## config.mk

```make
export PLATFORM = ihp-sg13g2
export DESIGN_NAME = bridge_dir_ctrl
export DESIGN_NICKNAME = d
export VERILOG_FILES = /design/src/rtl/bridge_dir_ctrl.sv
export SDC_FILE = /design/constraint.sdc
export NUM_CORES = 1
export LEC_CHECK = 0
export BUFFER_PORTS_ARGS = -buffer_cell sg13g2_buf_2
export CAP_MARGIN = 40
export CORE_AREA = 20 20 83 86
export DETAILED_ROUTE_END_ITERATION = 10
export DIE_AREA = 0 0 103 106
export HOLD_SLACK_MARGIN = 0.1
export PLACE_DENSITY = 0.67
export SETUP_SLACK_MARGIN = 0.15
export SYNTH_ARGS = -nofsm -noshare
export SYNTH_HDL_FRONTEND = slang
export SYNTH_SLANG_ARGS = --single-unit
```

## constraint.sdc

```tcl
create_clock -name clk -period 1.2 [get_ports clk]
set_input_delay 0.06 -clock clk [delete_from_list [all_inputs] [get_ports clk]]
set_output_delay 0.06 -clock clk [all_outputs]
set_load 0.02 [all_outputs]
```

## src/rtl/bridge_dir_ctrl.sv

```systemverilog
// ---------------------------------------------------------------------------
// bridge_dir_ctrl
//   Direction controller for a single-lane shared resource (one-lane bridge)
//   fed from an east side and a west side. Only one direction owns the lane
//   at a time, and occupancy is tracked up to MAX_OCC. If the far side keeps
//   waiting, ownership is taken away after TIMEOUT cycles. The lane then
//   drains to empty before the direction reverses.
//
// Ports
//   clk    in   1      rising-edge clock
//   rst_n  in   1      asynchronous active-low reset
//   E      in   1      east entry request (level, held until granted)
//   W      in   1      west entry request (level)
//   exit   in   1      one vehicle leaves the lane this cycle (pulse)
//   GO_E   out  1      east entry granted this cycle (combinational)
//   GO_W   out  1      west entry granted this cycle (combinational)
//   OUT    out  1      idle: no owner
//   dir    out  2      state encoding IDLE=00 EAST=01 WEST=10 DRAIN=11
//   occ    out  OCC_W  current occupancy
//   err    out  1      only with BRIDGE_ERR_EN: sticky protocol error
//
// Optional feature macro: BRIDGE_ERR_EN
//   When it is defined, the err port is added. err is set by an exit while
//   the lane is empty, or by E and W both held high for more than TIMEOUT
//   cycles in DRAIN. Only reset clears it.
//
// state | meaning
// IDLE  | no owner, lane empty, no grants
// EAST  | east owns the lane, east entries granted
// WEST  | west owns the lane, west entries granted
// DRAIN | waiting for the lane to empty before handing it to r_nxt
// ---------------------------------------------------------------------------
module bridge_dir_ctrl #(
  parameter int OCC_W   = 4,
  parameter int MAX_OCC = 8,
  parameter int TO_W    = 5,
  parameter int TIMEOUT = 16
) (
  input  logic             clk,
  input  logic             rst_n,
  input  logic             E,
  input  logic             W,
  input  logic             exit,
  output logic             GO_E,
  output logic             GO_W,
  output logic             OUT,
  output logic [1:0]       dir,
  output logic [OCC_W-1:0] occ
`ifdef BRIDGE_ERR_EN
  ,
  output logic             err
`endif
);

  typedef enum logic [1:0] {
    IDLE  = 2'b00,
    EAST  = 2'b01,
    WEST  = 2'b10,
    DRAIN = 2'b11
  } state_t;

  localparam logic [OCC_W-1:0] MAX_Q   = OCC_W'(MAX_OCC);
  localparam logic [TO_W-1:0]  TO_LAST = TO_W'(TIMEOUT - 1);

  state_t            r_state, w_state_nxt;
  state_t            r_nxt, w_nxt_nxt;    // target direction held through DRAIN
  state_t            r_last, w_last_nxt;  // most recent owner, only EAST/WEST
  logic [TO_W-1:0]   r_timer, w_timer_nxt;
  logic [OCC_W-1:0]  r_occ;
  logic              w_leave;
  logic              w_not_full;
  logic              w_grant;
  logic              w_empty;
  logic [TO_W-1:0]   w_timer_inc;

  assign w_not_full  = (r_occ < MAX_Q);
  assign w_empty     = (r_occ == '0);
  // Saturate rather than wrap so a long wait can never look like a short one.
  assign w_timer_inc = (r_timer == '1) ? r_timer : r_timer + 1'b1;

  always_comb begin
    w_state_nxt = r_state;
    w_nxt_nxt   = r_nxt;
    w_last_nxt  = r_last;
    w_timer_nxt = '0;
    w_leave     = 1'b0;
    GO_E        = 1'b0;
    GO_W        = 1'b0;
    case (r_state)
      IDLE: begin
        if (E && !W)      w_state_nxt = EAST;
        else if (W && !E) w_state_nxt = WEST;
        else if (E && W)  w_state_nxt = (r_last == WEST) ? EAST : WEST;
      end
      EAST: begin
        w_leave = W && (!E || (r_timer == TO_LAST));
        GO_E    = E && w_not_full && !w_leave;
        if (w_leave) begin
          w_state_nxt = DRAIN;
          w_nxt_nxt   = WEST;
          w_last_nxt  = EAST;
        end else if (!E && !W && w_empty) begin
          w_state_nxt = IDLE;
          w_last_nxt  = EAST;
        end else begin
          w_timer_nxt = W ? w_timer_inc : '0;
        end
      end
      WEST: begin
        w_leave = E && (!W || (r_timer == TO_LAST));
        GO_W    = W && w_not_full && !w_leave;
        if (w_leave) begin
          w_state_nxt = DRAIN;
          w_nxt_nxt   = EAST;
          w_last_nxt  = WEST;
        end else if (!E && !W && w_empty) begin
          w_state_nxt = IDLE;
          w_last_nxt  = WEST;
        end else begin
          w_timer_nxt = E ? w_timer_inc : '0;
        end
      end
      DRAIN: begin
        if (w_empty) begin
          if ((r_nxt == EAST && E) || (r_nxt == WEST && W)) w_state_nxt = r_nxt;
          else                                               w_state_nxt = IDLE;
        end
      end
      default: w_state_nxt = IDLE;
    endcase
  end

  assign w_grant = GO_E || GO_W;

  always_ff @(posedge clk or negedge rst_n) begin
    if (!rst_n) begin
      r_state <= IDLE;
      r_nxt   <= IDLE;
      r_last  <= WEST;
      r_timer <= '0;
      r_occ   <= '0;
    end else begin
      r_state <= w_state_nxt;
      r_nxt   <= w_nxt_nxt;
      r_last  <= w_last_nxt;
      r_timer <= w_timer_nxt;
      // A grant already implies room, and an exit at zero is dropped.
      if (w_grant && !exit)               r_occ <= r_occ + 1'b1;
      else if (exit && !w_grant && !w_empty) r_occ <= r_occ - 1'b1;
    end
  end

`ifdef BRIDGE_ERR_EN
  logic [TO_W:0] r_dwait;  // cycles spent in DRAIN with both sides requesting

  always_ff @(posedge clk or negedge rst_n) begin
    if (!rst_n) begin
      r_dwait <= '0;
      err     <= 1'b0;
    end else begin
      if (r_state == DRAIN && E && W) begin
        if (r_dwait == (TO_W+1)'(TIMEOUT)) err <= 1'b1;
        else                               r_dwait <= r_dwait + 1'b1;
      end else begin
        r_dwait <= '0;
      end
      if (exit && w_empty) err <= 1'b1;
    end
  end
`endif

  assign OUT = (r_state == IDLE);
  assign dir = r_state;
  assign occ = r_occ;

endmodule

```

== Word level (Yosys, flattened, before mapping) ==
Cells that the tools add are included.

* Add/sub/neg operators: 3
* $lt $le $gt $ge: 1
* Eq/ne operators: 14
* Muxes and demuxes: 30
* Reduce and logical (&&, ||, !) cells: 34

{| class="wikitable"
|+ Operators by type and width
! operator !! number
|-
| $mux W5 || 7
|-
| $mux W2 || 15
|-
| $logic_and A1 B1 Y1 || 16
|-
| $pmux W5 S2 || 1
|-
| $eq A2 B2 Y1 const B || 4
|-
| $mux W4 || 2
|-
| $pmux W2 S2 || 2
|-
| $pmux W2 S4 || 1
|-
| $logic_not A1 Y1 || 7
|-
| $ne A2 B2 Y1 const B || 3
|-
| $ne A3 B3 Y1 const B || 2
|-
| $reduce_and A3 Y1 || 2
|-
| $add A5 B1 Y5 const B || 1
|-
| $eq A5 B4 Y1 const B || 1
|-
| $eq A5 B5 Y1 const B || 1
|-
| $add A4 B1 Y4 const B || 1
|-
| $eq A2 B1 Y1 const B || 2
|-
| $logic_not A4 Y1 || 1
|-
| $logic_or A1 B1 Y1 || 4
|-
| $lt A4 B4 Y1 const B || 1
|-
| $ne A4 B1 Y1 const B || 1
|-
| $reduce_bool A2 Y1 || 2
|-
| $sub A4 B1 Y4 const B || 1
|-
| $logic_not A2 Y1 || 1
|-
| 2 further kinds || 3
|}

* Register bits: 15
* Input bits: 5
* Output and inout port bits: 9
* Logic and storage cells: 87

== Longest topological paths before layout ==
Gate-level depths: netlist of run 1.

* Depth in word-level cells: 12
* Gate-level depth with buffers: 6

== Worst setup path after synthesis of run 1 ==
No wires, ideal clock.

* Kind: reg2reg
* Start: reg r_state[0], in the netlist dir[0]
* End: reg r_occ[2], in the netlist occ[2]
* Setup time: 120 ps
* Data arrival time: 865 ps
* Data required time: 1080 ps
* Setup slack: 214 ps
* Cell stages (with the launch flop): 6
* Path buffers: 0
* Period minus slack after synthesis: 986 ps
* Cells stage by stage: dfrbpq_1 -> nand3b_1 -> a21o_2 -> and2_2 -> or4_1 -> nand4_1

* Longest elaborated chain between the ends: 7

{| class="wikitable"
|+ RTL lines
! item !! RTL line !! text
|-
| from (decl) || 65 || <nowiki>state_t r_state, w_state_nxt;</nowiki>
|-
| from (signal assigned) || 143 || <nowiki>r_state <= w_state_nxt;</nowiki>
|-
| $eq A2 B1 Y1 / $eq A2 B2 Y1 (equally long branches) || 89 || <nowiki>case (r_state)</nowiki>
|-
| $mux W1 || 89 ||
|-
| $logic_or A1 B1 Y1 (*) || 133 || <nowiki>assign w_grant = GO_E || GO_W;</nowiki>
|-
| $logic_not A1 Y1 || 149 || <nowiki>else if (exit && !w_grant && !w_empty) r_occ <= r_occ - 1'b1;</nowiki>
|-
| $logic_and A1 B1 Y1 (2 in series) || 149 ||
|-
| $reduce_bool A2 Y1 (no source line) || n/a ||
|-
| to (signal assigned) || 148 || <nowiki>if (w_grant && !exit) r_occ <= r_occ + 1'b1;</nowiki>
|-
| to (signal assigned) || 149 ||
|-
| to (decl) || 69 || <nowiki>logic [OCC_W-1:0] r_occ;</nowiki>
|}

Mark *: on every way between the ends. The rest lies on a longest branch, timed or not.
A chain may end at the register's enable or synchronous reset.

== Worst setup path after layout of run 1 ==
* Start: reg r_timer[3]
* End: out GO_E

* Longest elaborated chain between the ends: 6

{| class="wikitable"
|+ RTL lines
! item !! RTL line !! text
|-
| from (decl) || 68 || <nowiki>logic [TO_W-1:0] r_timer, w_timer_nxt;</nowiki>
|-
| from (signal assigned) || 146 || <nowiki>r_timer <= w_timer_nxt;</nowiki>
|-
| $eq A5 B4 Y1 || 96 || <nowiki>w_leave = W && (!E || (r_timer == TO_LAST));</nowiki>
|-
| $logic_or A1 B1 Y1 || 96 ||
|-
| $logic_and A1 B1 Y1 || 96 ||
|-
| $logic_not A1 Y1 || 97 || <nowiki>GO_E = E && w_not_full && !w_leave;</nowiki>
|-
| $logic_and A1 B1 Y1 || 97 ||
|-
| $mux W1 || 89 ||
|-
| to (decl) || 44 || <nowiki>output logic GO_E,</nowiki>
|}

No other way between the ends.

==> results of run 1 <==
-- final cells by class --
cell class              count  area [sq um]
inverters                   7          38.1
repair buffers             36           290
flip-flops and latches     15           742
clock inverters             1          5.44
fillers                   230          1610
clock buffers               5          45.4
multi-input cells         107          1050
-- per-layer routing --
layer	up-vias	track usage [%]	wire length, microns	share of wire [%]
Metal3	33	7.11	1580	43
Metal1	559	-	-	-
Metal4	0	0	150	4.1
Metal2	494	12.8	1920	53
Metal5	-	0	0	0
-- worst min-delay path by stage --
stage	end	slack [ns]	depth (start not counted)
3_5_place_dp	r_last[0]$_DFFE_PN0P_	0.30	1
3_3_place_gp	r_timer[0]$_DFF_PN0_	0.30	1
5_1_grt	occ[0]$_DFFE_PN0P_	0.12	1
4_1_cts	r_nxt[1]$_DFFE_PN0P_	0.12	1
2_1_floorplan	dir[0]$_DFFE_PN0P_	0.16	0
6_report	occ[0]$_DFFE_PN0P_	0.13	1
-- cell families after synthesis --
logic type	Yosys count
compound gates	37
buf+inv	13
flops	15
mux	1
simple gates	69
-- sequential cells by signal, summed over array words and instances (netlist names) --
register  flops
r_timer       5
r_nxt         2
r_last        2
dir           2
occ           4
-- report_power, final --
group	switching [mW]	internal (mW)	total [mW]
combinational	0.456	0.378	0.834
clock	0.117	0.0849	0.202
sequential	0.0769	0.861	0.938
total	0.650	1.32	1.97
-- per-stage QoR --
step	utilization [%]	total power [mW]	area, sq um
3_5_place_dp	53.8	1.75	2030
3_3_place_gp	53.8	1.73	2030
5_1_grt	57.4	2.09	2170
6_report	57.4	1.97	2170
2_1_floorplan	-	1.57	1910
4_1_cts	55.4	1.95	2090
-- worst reg2reg max path, stage delays in order, from the launching register on --
cell	delay, ns
dfrbpq_2	0.20
and4_2	0.22
a21o_2	0.14
a21oi_2	0.10
a22oi_1	0.10
nand4_1	0.11
-- synth_stat cells (2+ instances only) --
cell type  count
buf_8          3
and2_1         6
nor3_1         6
or2_1          2
nand3_1        6
or4_1          2
dfrbpq_1      15
a22oi_1        4
a21o_2         2
a21oi_1       12
nand4_1        3
a21o_1         5
inv_1          7
nand2_1       10
buf_1          2
nor2_1        14
nand3b_1       3
o21ai_1       12
nor2b_1        6
nand2b_1       7
-- what timing repair did --
action / in CTS / in global routing
pin swaps: 2 / 4
setup endpoints to repair: 3 / 9
gates resized for setup: 3 / 5
setup buffers: 0 / 9
==> results.yml, run 1 <==
synthesis:
  ys_seq_area_share_pct: 38.5
  synth_compound_area_share_pct: 20.0
  ys_types: 28
  synth_flop_cell: "dfrbpq_1"
  synth-seq-cells: 15
  synthCells: 135
  synth_area_leaders: "dfrbpq_1 (38%), a21oi_1 (5.7%), o21ai_1 (5.7%)"
  synth_top_area_cell: "dfrbpq_1"
  synthMuxAreaShare_pct: 0.950
  yosys.area.top_type_share_pct: 38.5
  syn_nets: 140
  synth-xor-area-share_pct: 0
  synth_comb_area_leader: "simple AND/OR/NAND/NOR gates"
  yosys_warnings: 1
  synth_simple_gate_area_share_pct: 33.3
  avgSynthCellArea_sq_um: 14.2
  synth_area_sq_um: 1910
hold_path:
  hold_path.class: "in2async"
clocking:
  clk_path_buf_depth: 2
  numCtsBuffers: 5
  cts_hold_buffers: 0
  clock_latency_ns: 0.18
  cts.sinks: 15
  root_buffer: "buf_2"
  clk_pin_slew_ns: 0.05
  cts_tree: "done"
  htreeDepth: 2
power:
  power_density_nw_per_um2: 911
  vdd_drop_max_v: 0.00523
  p_leak_nw: 106
sta:
  worstMarginPinSlew_ns: 0.247
  min_period_ns: 1.01
  slew_headroom_pct: 90.1
  drv_slew: 0
  finalSetupViolCount: 0
  setup_tns_ns: 0
  fin_crit_sh_pct: 84.1
  setup_ws_ns: 0.191
  clock.fmax_ghz: 0.991
  clock_skew_ns: 0.00916
  drv_fanout: 0
  hold_ws_ns: 0.130
  rsz0062_at_grt: "true"
  hold_viol: 0
final_layout:
  diodes: 0
  drive_above_1_share_pct: 19.3
  final_net_count: 177
  final_common_cell: "buf_2"
  layout_common_cells: "buf_2 (21), buf_1 (20), nor2_1 (14)"
  stdcell_count: 171
  area_growth_pct: 13.4
status:
  outcome: "completed"
setup_path:
  slowest_delay_ns: 0.22
  crit_slowest_cell: "and4_2"
  cp_max_fo: 5
  path_class: "reg2out"
  ff2ff_path_depth: 5
  cp_cell_sequence: "and4_2 > nand2_2 > o21ai_1 > nor3_1 > buf_2"
  crit_start: "r_timer[3]$_DFF_PN0_"
  cp_num_buf_inv: 1
  cp.arrival_ns: 0.95
  crit_family: "simple AND/OR/NAND/NOR gates"
  cp.required_ns: 1.14
  endpoint: "GO_E"
  cp-start-kind: "flip-flop"
  r2r_end: "occ[1]$_DFFE_PN0P_"
  reg2reg_setup_slack_ns: 0.20
  reg2reg_from: "r_timer[3]$_DFF_PN0_"
  worst-path-stages: 5
  critPathCaptureType: "output pin"
routing:
  dr.pass1.iters: 4
  drc_errors: 0
  drtAntennaViolNets: 0
  drt_iter0_markers: 96
  via_count: 1086
  post_drt_wl_per_cell_microns: 21.4
  avgViaCountPerCell: 6.35
  wirelength_mm: 3.66
placement:
  gp_congestion: 0.471
  dp_hpwl_mm: 2.80
  dp_cells: 156
  portBuffers: 13
  pre_cts_ws_ns: 0.161
grt:
  grt_max_degree: 9
  grt_antenna_before_repair: 0
  grt_pass1_wl_mm: 5.72
  track_usage_pct: 4.77
  grt_pass1_vias: 990
  gr-total-overflow: 0
run:
  drv_cap: 0
die:
  core_area_sq_um: 3770
  fp-row-count: 16
  die_area_sq_um: 10900
  ios: 14
  die_w_microns: 103
  taps: 0
  start_util_pct: 50.6
  die_h_microns: 106
Note: power is estimated with default switching activity, not from simulation.
==> run 2, diff against run 1 <==
ABC_AREA = 1   (was unset)
PLACE_DENSITY = 0.61   (was 0.67)
clock period = 0.9 ns   (was 1.2 ns; I/O delays follow)
==> run 2 against run 1 <==
Against the previous run:
- the flow now finishes with violations (negative setup slack)
- sequential power increased by 44%
- critical endpoint is now r_timer[3]$_DFF_PN0_
- global-route usage increased by 0.30 points
- final cell count increased by 15%
- largest cell class unchanged
- sequential cell count unchanged
- area after synthesis decreased by 15%
- non-clock buffer count increased by 35
- routed wire length decreased by 1.3%
- first-iteration DRC count decreased by 55%
==> results.yml, run 2 <==
final_layout:
  fillers: 221
  area_growth_pct: 49.3
  drive_above_1_share_pct: 36.7
  layout_common_cells: "buf_1 (45), buf_2 (28), inv_1 (16)"
  final_common_cell: "buf_1"
  design_area_sq_um: 2420
  seq_area_sq_um: 751
  final_net_count: 200
  diodes: 0
  final_util_pct: 64.0
  largest-register: "r_timer"
  multiInputGateArea_sq_um: 851
  largest_reg_flops: 5
synthesis:
  synth_top_area_cell: "dfrbpq_1"
  synthMuxAreaShare_pct: 0
  avgSynthCellArea_sq_um: 13.8
  syn_nets: 122
  ys_types: 21
  yosys_warnings: 1
  synth_comb_area_leader: "simple AND/OR/NAND/NOR gates"
  synth_area_leaders: "dfrbpq_1 (45%), nand3_1 (7.8%), nand2_1 (7.2%)"
  ys_seq_area_share_pct: 45.4
  synth_area_sq_um: 1620
  synth-xor-area-share_pct: 3.59
  yosysMostFrequentCell: "inv_1"
  synth_simple_gate_area_share_pct: 35.4
  synth_commonest_cells: "inv_1 (20), nand2_1 (16), dfrbpq_1 (15)"
  synth_compound_area_share_pct: 8.86
  synth_flop_cell: "dfrbpq_1"
  synth-seq-cells: 15
  yosys.area.top_type_share_pct: 45.4
  synthCells: 117
clocking:
  numCtsBuffers: 5
  clock_latency_ns: 0.19
  clk_pin_slew_ns: 0.05
  clk_path_buf_depth: 2
  root_buffer: "buf_2"
  cts.sinks: 15
  htreeDepth: 2
  cts_tree: "done"
status:
  violations: "negative setup slack"
  outcome: "finished, violations left"
setup_path:
  cp.required_ns: 0.97
  path_common_cell: "buf_1"
  cp_num_buf_inv: 8
  cp_max_fo: 4
  slowest_delay_ns: 0.20
  reg2reg_from: "r_timer[1]$_DFF_PN0_"
  crit_family: "buffers and inverters"
  reg2reg_setup_slack_ns: -0.32
  r2r_end: "r_timer[3]$_DFF_PN0_"
  ff2ff_path_depth: 13
  cp.arrival_ns: 1.29
  path_class: "reg2reg"
  crit_slowest_cell: "dfrbpq_2"
  critPathCaptureType: "flip-flop"
  cp-start-kind: "flip-flop"
  cp_cell_sequence: "nand2_2 > nor2b_2 > nand3_1 > buf_1 > buf_1 > buf_1 > buf_1 > buf_1 > buf_1 > buf_1 > nand4_1 > buf_2 > nor2_2"
placement:
  placed_cell_area_sq_um: 2070
  gp_congestion: 0.479
  portBuffers: 13
  dp_hpwl_mm: 2.63
routing:
  drc_errors: 0
  metal2_length_mm: 2.05
  metal4_length_microns: 71
  post_drt_wl_per_cell_microns: 18.4
  wirelength_mm: 3.61
  avgViaCountPerCell: 5.22
  dr.pass1.iters: 4
  route.metal3.wl_mm: 1.49
  drtAntennaViolNets: 0
  via_count: 1023
  drt_iter0_markers: 43
sta:
  clock.fmax_ghz: 0.822
  worstMarginPinSlew_ns: 0.160
  finalSetupViolCount: 16
  hold_viol: 0
  setup_ws_ns: -0.316
  min_period_ns: 1.22
  drv_fanout: 0
  rsz0062_at_grt: "true"
  clock_skew_ns: 0.0146
  fin_crit_sh_pct: 135
  hold_ws_ns: 0.143
  slew_headroom_pct: 93.6
  drv_slew: 0
die:
  core_area_sq_um: 3770
  die_w_microns: 103
  start_util_pct: 42.9
  die_h_microns: 106
  taps: 0
  ios: 14
  die_area_sq_um: 10900
  fp-row-count: 16
grt:
  grt_pass1_wl_mm: 5.98
  track_usage_pct: 5.07
  grt_max_degree: 9
  grt_antenna_before_repair: 0
  grt_pass1_vias: 1079
  gr-total-overflow: 0
hold_path:
  worstHoldStart: "W"
  holdPathEnd: "r_timer[1]$_DFF_PN0_"
  hold_path.class: "in2reg"
  hold_depth: 4
power:
  total_power_mw: 3.07
  p_leak_nw: 95.1
  power_density_nw_per_um2: 1270
  vdd_drop_max_v: 0.0101
run:
  drv_cap: 0
==> run 2: layer usage <==
layer / share of wire, % / global-route usage (%) / vias up
Metal4: 2.0 / 0 / 0
Metal5: 0 / 0 / -
Metal2: 57 / 13.9 / 453
Metal1: - / - / 552
Metal3: 41 / 7.34 / 18
==> run 2: worst register-to-register path: cells and delay by family (launching register included) <==
kind          cells  stage delay [ns]
buf+inv           8             0.58
simple gates      5             0.31
flops             1             0.20
==> run 2: cell type report <==
class	instances	area share, %
Multi-Input combinational cell	82	35.2
Clock buffer	7	2.48
Clock inverter	1	0.225
Timing Repair Buffer	71	26.1
Inverter	20	4.88
Sequential cell	15	31.1
==> run 2: per-stage QoR <==
stage / cells / TNS, ns / setup slack [ns]
6_report: 196 / -3.78 / -0.316
3_3_place_gp: 168 / -1.17 / -0.212
2_1_floorplan: 117 / -0.803 / -0.167
4_1_cts: 191 / -2.96 / -0.243
5_1_grt: 196 / -5.52 / -0.454
3_5_place_dp: 168 / -1.35 / -0.256
==> run 2: kinds of logic after synthesis <==
logic type	Yosys count
compound gates	15
xor+xnor	4
buf+inv	20
flops	15
simple gates	63
==> run 2: what timing repair did <==
| action | 4_1_cts | 5_1_grt |
|---|---|---|
| cloned | 0 | 0 |
| hold buffers | 0 | 1 |
| resized for setup | 15 | 11 |
| endpoints found under the hold margin | 0 | 3 |
| pin swaps | 6 | 6 |
| endpoints found under the setup margin | 19 | 19 |
| setup buffers | 15 | 4 |
==> run 2: worst max path at each step <==
stage / slack, ns / endpoint / start / cells after the start
final: -0.32 / r_timer[3]$_DFF_PN0_ / r_timer[1]$_DFF_PN0_ / 13
after CTS: -0.24 / occ[3]$_DFFE_PN0P_ / r_timer[0]$_DFF_PN0_ / 14
after detailed placement: -0.26 / occ[3]$_DFFE_PN0P_ / r_timer[2]$_DFF_PN0_ / 13
after global placement: -0.21 / occ[3]$_DFFE_PN0P_ / r_timer[1]$_DFF_PN0_ / 14
after global routing: -0.45 / occ[3]$_DFFE_PN0P_ / r_timer[1]$_DFF_PN0_ / 14
after floorplan: -0.17 / occ[3]$_DFFE_PN0P_ / r_timer[1]$_DFF_PN0_ / 14
==> run 2: power breakdown <==
group	internal (mW)	switching, mW
Combinational	0.650	0.755
Clock	0.138	0.174
Sequential	1.25	0.102
Total	2.04	1.03
==> run 3, diff against run 2 <==
ABC_AREA = unset   (was 1)
PLACE_DENSITY = 0.69   (was 0.61)
==> run 3 against run 2 <==
Against the previous run:
- the run still ends with negative setup slack unresolved
- die area unchanged
- clock power fell by 5%
- critical path depth is 6 lower
- count of clock-buffer cells in the layout down 1
- maximum frequency is 13% higher
- largest power group unchanged
==> results.yml, run 3 (same netlist as run 1, synthesis figures left out) <==
routing:
  post_drt_wl_per_cell_microns: 22.3
  route.metal3.wl_mm: 1.58
  drt_iter0_markers: 159
  drtAntennaViolNets: 0
  avgViaCountPerCell: 6.12
  wirelength_mm: 4.32
  metal4_length_microns: 276
  metal2_length_mm: 2.47
  drc_errors: 0
  dr.pass1.iters: 4
  via_count: 1188
placement:
  portBuffers: 13
  pre_cts_ws_ns: -0.0405
  placed_cell_area_sq_um: 2210
  dp_hpwl_mm: 3.01
  gp_congestion: 0.474
sta:
  setup_tns_ns: -1.26
  slew_headroom_pct: 94.1
  finalSetupViolCount: 12
  rsz0062_at_grt: "true"
  drv_fanout: 0
  clock_skew_ns: 0.0170
  worstMarginPinSlew_ns: 0.147
  clock.fmax_ghz: 0.932
  hold_viol: 0
  fin_crit_sh_pct: 119
  min_period_ns: 1.07
  setup_ws_ns: -0.173
  drv_slew: 0
final_layout:
  final_common_cell: "buf_1"
  final_util_pct: 69.7
  final_net_count: 199
  largest_reg_flops: 5
  area_growth_pct: 37.7
  drive_above_1_share_pct: 32.0
  largest-register: "r_timer"
  diodes: 0
  layout_common_cells: "buf_1 (28), buf_2 (23), o21ai_1 (12)"
  fillers: 187
  design_area_sq_um: 2630
clocking:
  clock_latency_ns: 0.19
  clk_pin_slew_ns: 0.06
  clk_path_buf_depth: 2
  htreeDepth: 2
  root_buffer: "buf_2"
  numCtsBuffers: 5
  cts.sinks: 15
  cts_tree: "done"
grt:
  grt_pass1_vias: 1065
  gr-usage-metal2_pct: 16.8
  grt_max_degree: 9
  gr-total-overflow: 0
  grt_antenna_before_repair: 0
  track_usage_pct: 5.64
  grt_pass1_wl_mm: 6.78
  gr-usage-metal3_pct: 7.27
  grtUsagemetal4_pct: 0
  grt_most_used_layer: "Metal2"
hold_path:
  worstHoldStart: "exit"
  holdPathEnd: "occ[3]$_DFFE_PN0P_"
  hold_depth: 4
  hold_path.class: "in2reg"
power:
  vdd_drop_max_v: 0.00704
  p_leak_nw: 90.4
  power_density_nw_per_um2: 1250
  total_power_mw: 3.29
die:
  core_area_sq_um: 3770
  die_w_microns: 103
  ios: 14
  die_area_sq_um: 10900
  taps: 0
  start_util_pct: 50.6
  die_h_microns: 106
  fp-row-count: 16
status:
  outcome: "finished, violations left"
  violations: "negative setup slack"
setup_path:
  slowest_delay_ns: 0.21
  cp.required_ns: 0.97
  critPathCaptureType: "flip-flop"
  r2r_end: "occ[1]$_DFFE_PN0P_"
  path_class: "reg2reg"
  reg2reg_setup_slack_ns: -0.17
  path_common_cell: "buf_1"
  crit_slowest_cell: "and4_2"
  reg2reg_from: "r_timer[3]$_DFF_PN0_"
  cp.arrival_ns: 1.14
  cp-start-kind: "flip-flop"
  cp_max_fo: 5
  cp_cell_sequence: "and4_2 > buf_1 > a21o_2 > buf_1 > a21oi_2 > or2_1 > nand4_1"
  ff2ff_path_depth: 7
run:
  drv_cap: 0
[run 3: cell count changes in the layout (fill, tap and decap cells not counted), sizes merged, moves of 4 or more]
cell	before	now
buf	77	63
inv	21	8
nand2	23	10
a21oi	5	13
nand3	14	6
and2	1	7
a21o	2	7
nand2b	2	7
a22oi	0	4
nor2	10	14
nor2b	2	6
o21ai	8	12
[run 3: metal layers]
metal | up-vias | share of wire, %
Metal5 | - | 0
Metal4 | 0 | 6.4
Metal3 | 62 | 37
Metal2 | 522 | 57
Metal1 | 604 | -
[run 3: area by class of cell]
class | count | area [sq um] | share of cell area [%]
multi-input combinational | 107 | 1100 | 41.9
timing repair buffer | 58 | 684 | 26.0
clock inverter | 1 | 5.44 | 0.207
inverter | 7 | 38.1 | 1.45
clock buffer | 6 | 52.6 | 2.00
sequential | 15 | 748 | 28.4
[run 3: what timing repair did]
action                     4_1_cts  5_1_grt
hold buffers                     0        1
setup endpoints to repair       20       21
setup buffers                    7        6
gates resized for setup         19       13
pin swaps                        8        5
hold endpoints to repair         0        3
[run 3: through the flow]
| step | hold WS (ns) | instances |
|---|---|---|
| 6_report | 0.151 | 194 |
| 5_1_grt | 0.144 | 194 |
| 4_1_cts | 0.101 | 187 |
| 3_5_place_dp | 0.300 | 173 |
| 3_3_place_gp | 0.302 | 173 |
| 2_1_floorplan | 0.142 | 135 |
[run 3: how the worst max path moves through the flow]
stage / endpoint / from
after CTS: GO_E / r_timer[2]$_DFF_PN0_
after global routing: occ[1]$_DFFE_PN0P_ / dir[1]$_DFFE_PN0P_
after global placement: occ[2]$_DFFE_PN0P_ / r_timer[3]$_DFF_PN0_
final: occ[1]$_DFFE_PN0P_ / r_timer[3]$_DFF_PN0_
after detailed placement: occ[1]$_DFFE_PN0P_ / r_timer[3]$_DFF_PN0_
after floorplan: occ[2]$_DFFE_PN0P_ / r_timer[3]$_DFF_PN0_
[run 3: critical path: cells and delay by family (launching register included)]
family | cells | cell delay [ns]
AOI/OAI and AO/OA | 2 | 0.19
buffers and inverters | 2 | 0.17
DFF | 1 | 0.20
and+or+nand+nor | 3 | 0.38
[run 3: power by group]
part,switching [mW],internal [mW]
clock network,0.169,0.126
logic,0.774,0.973
registers,0.0890,1.16
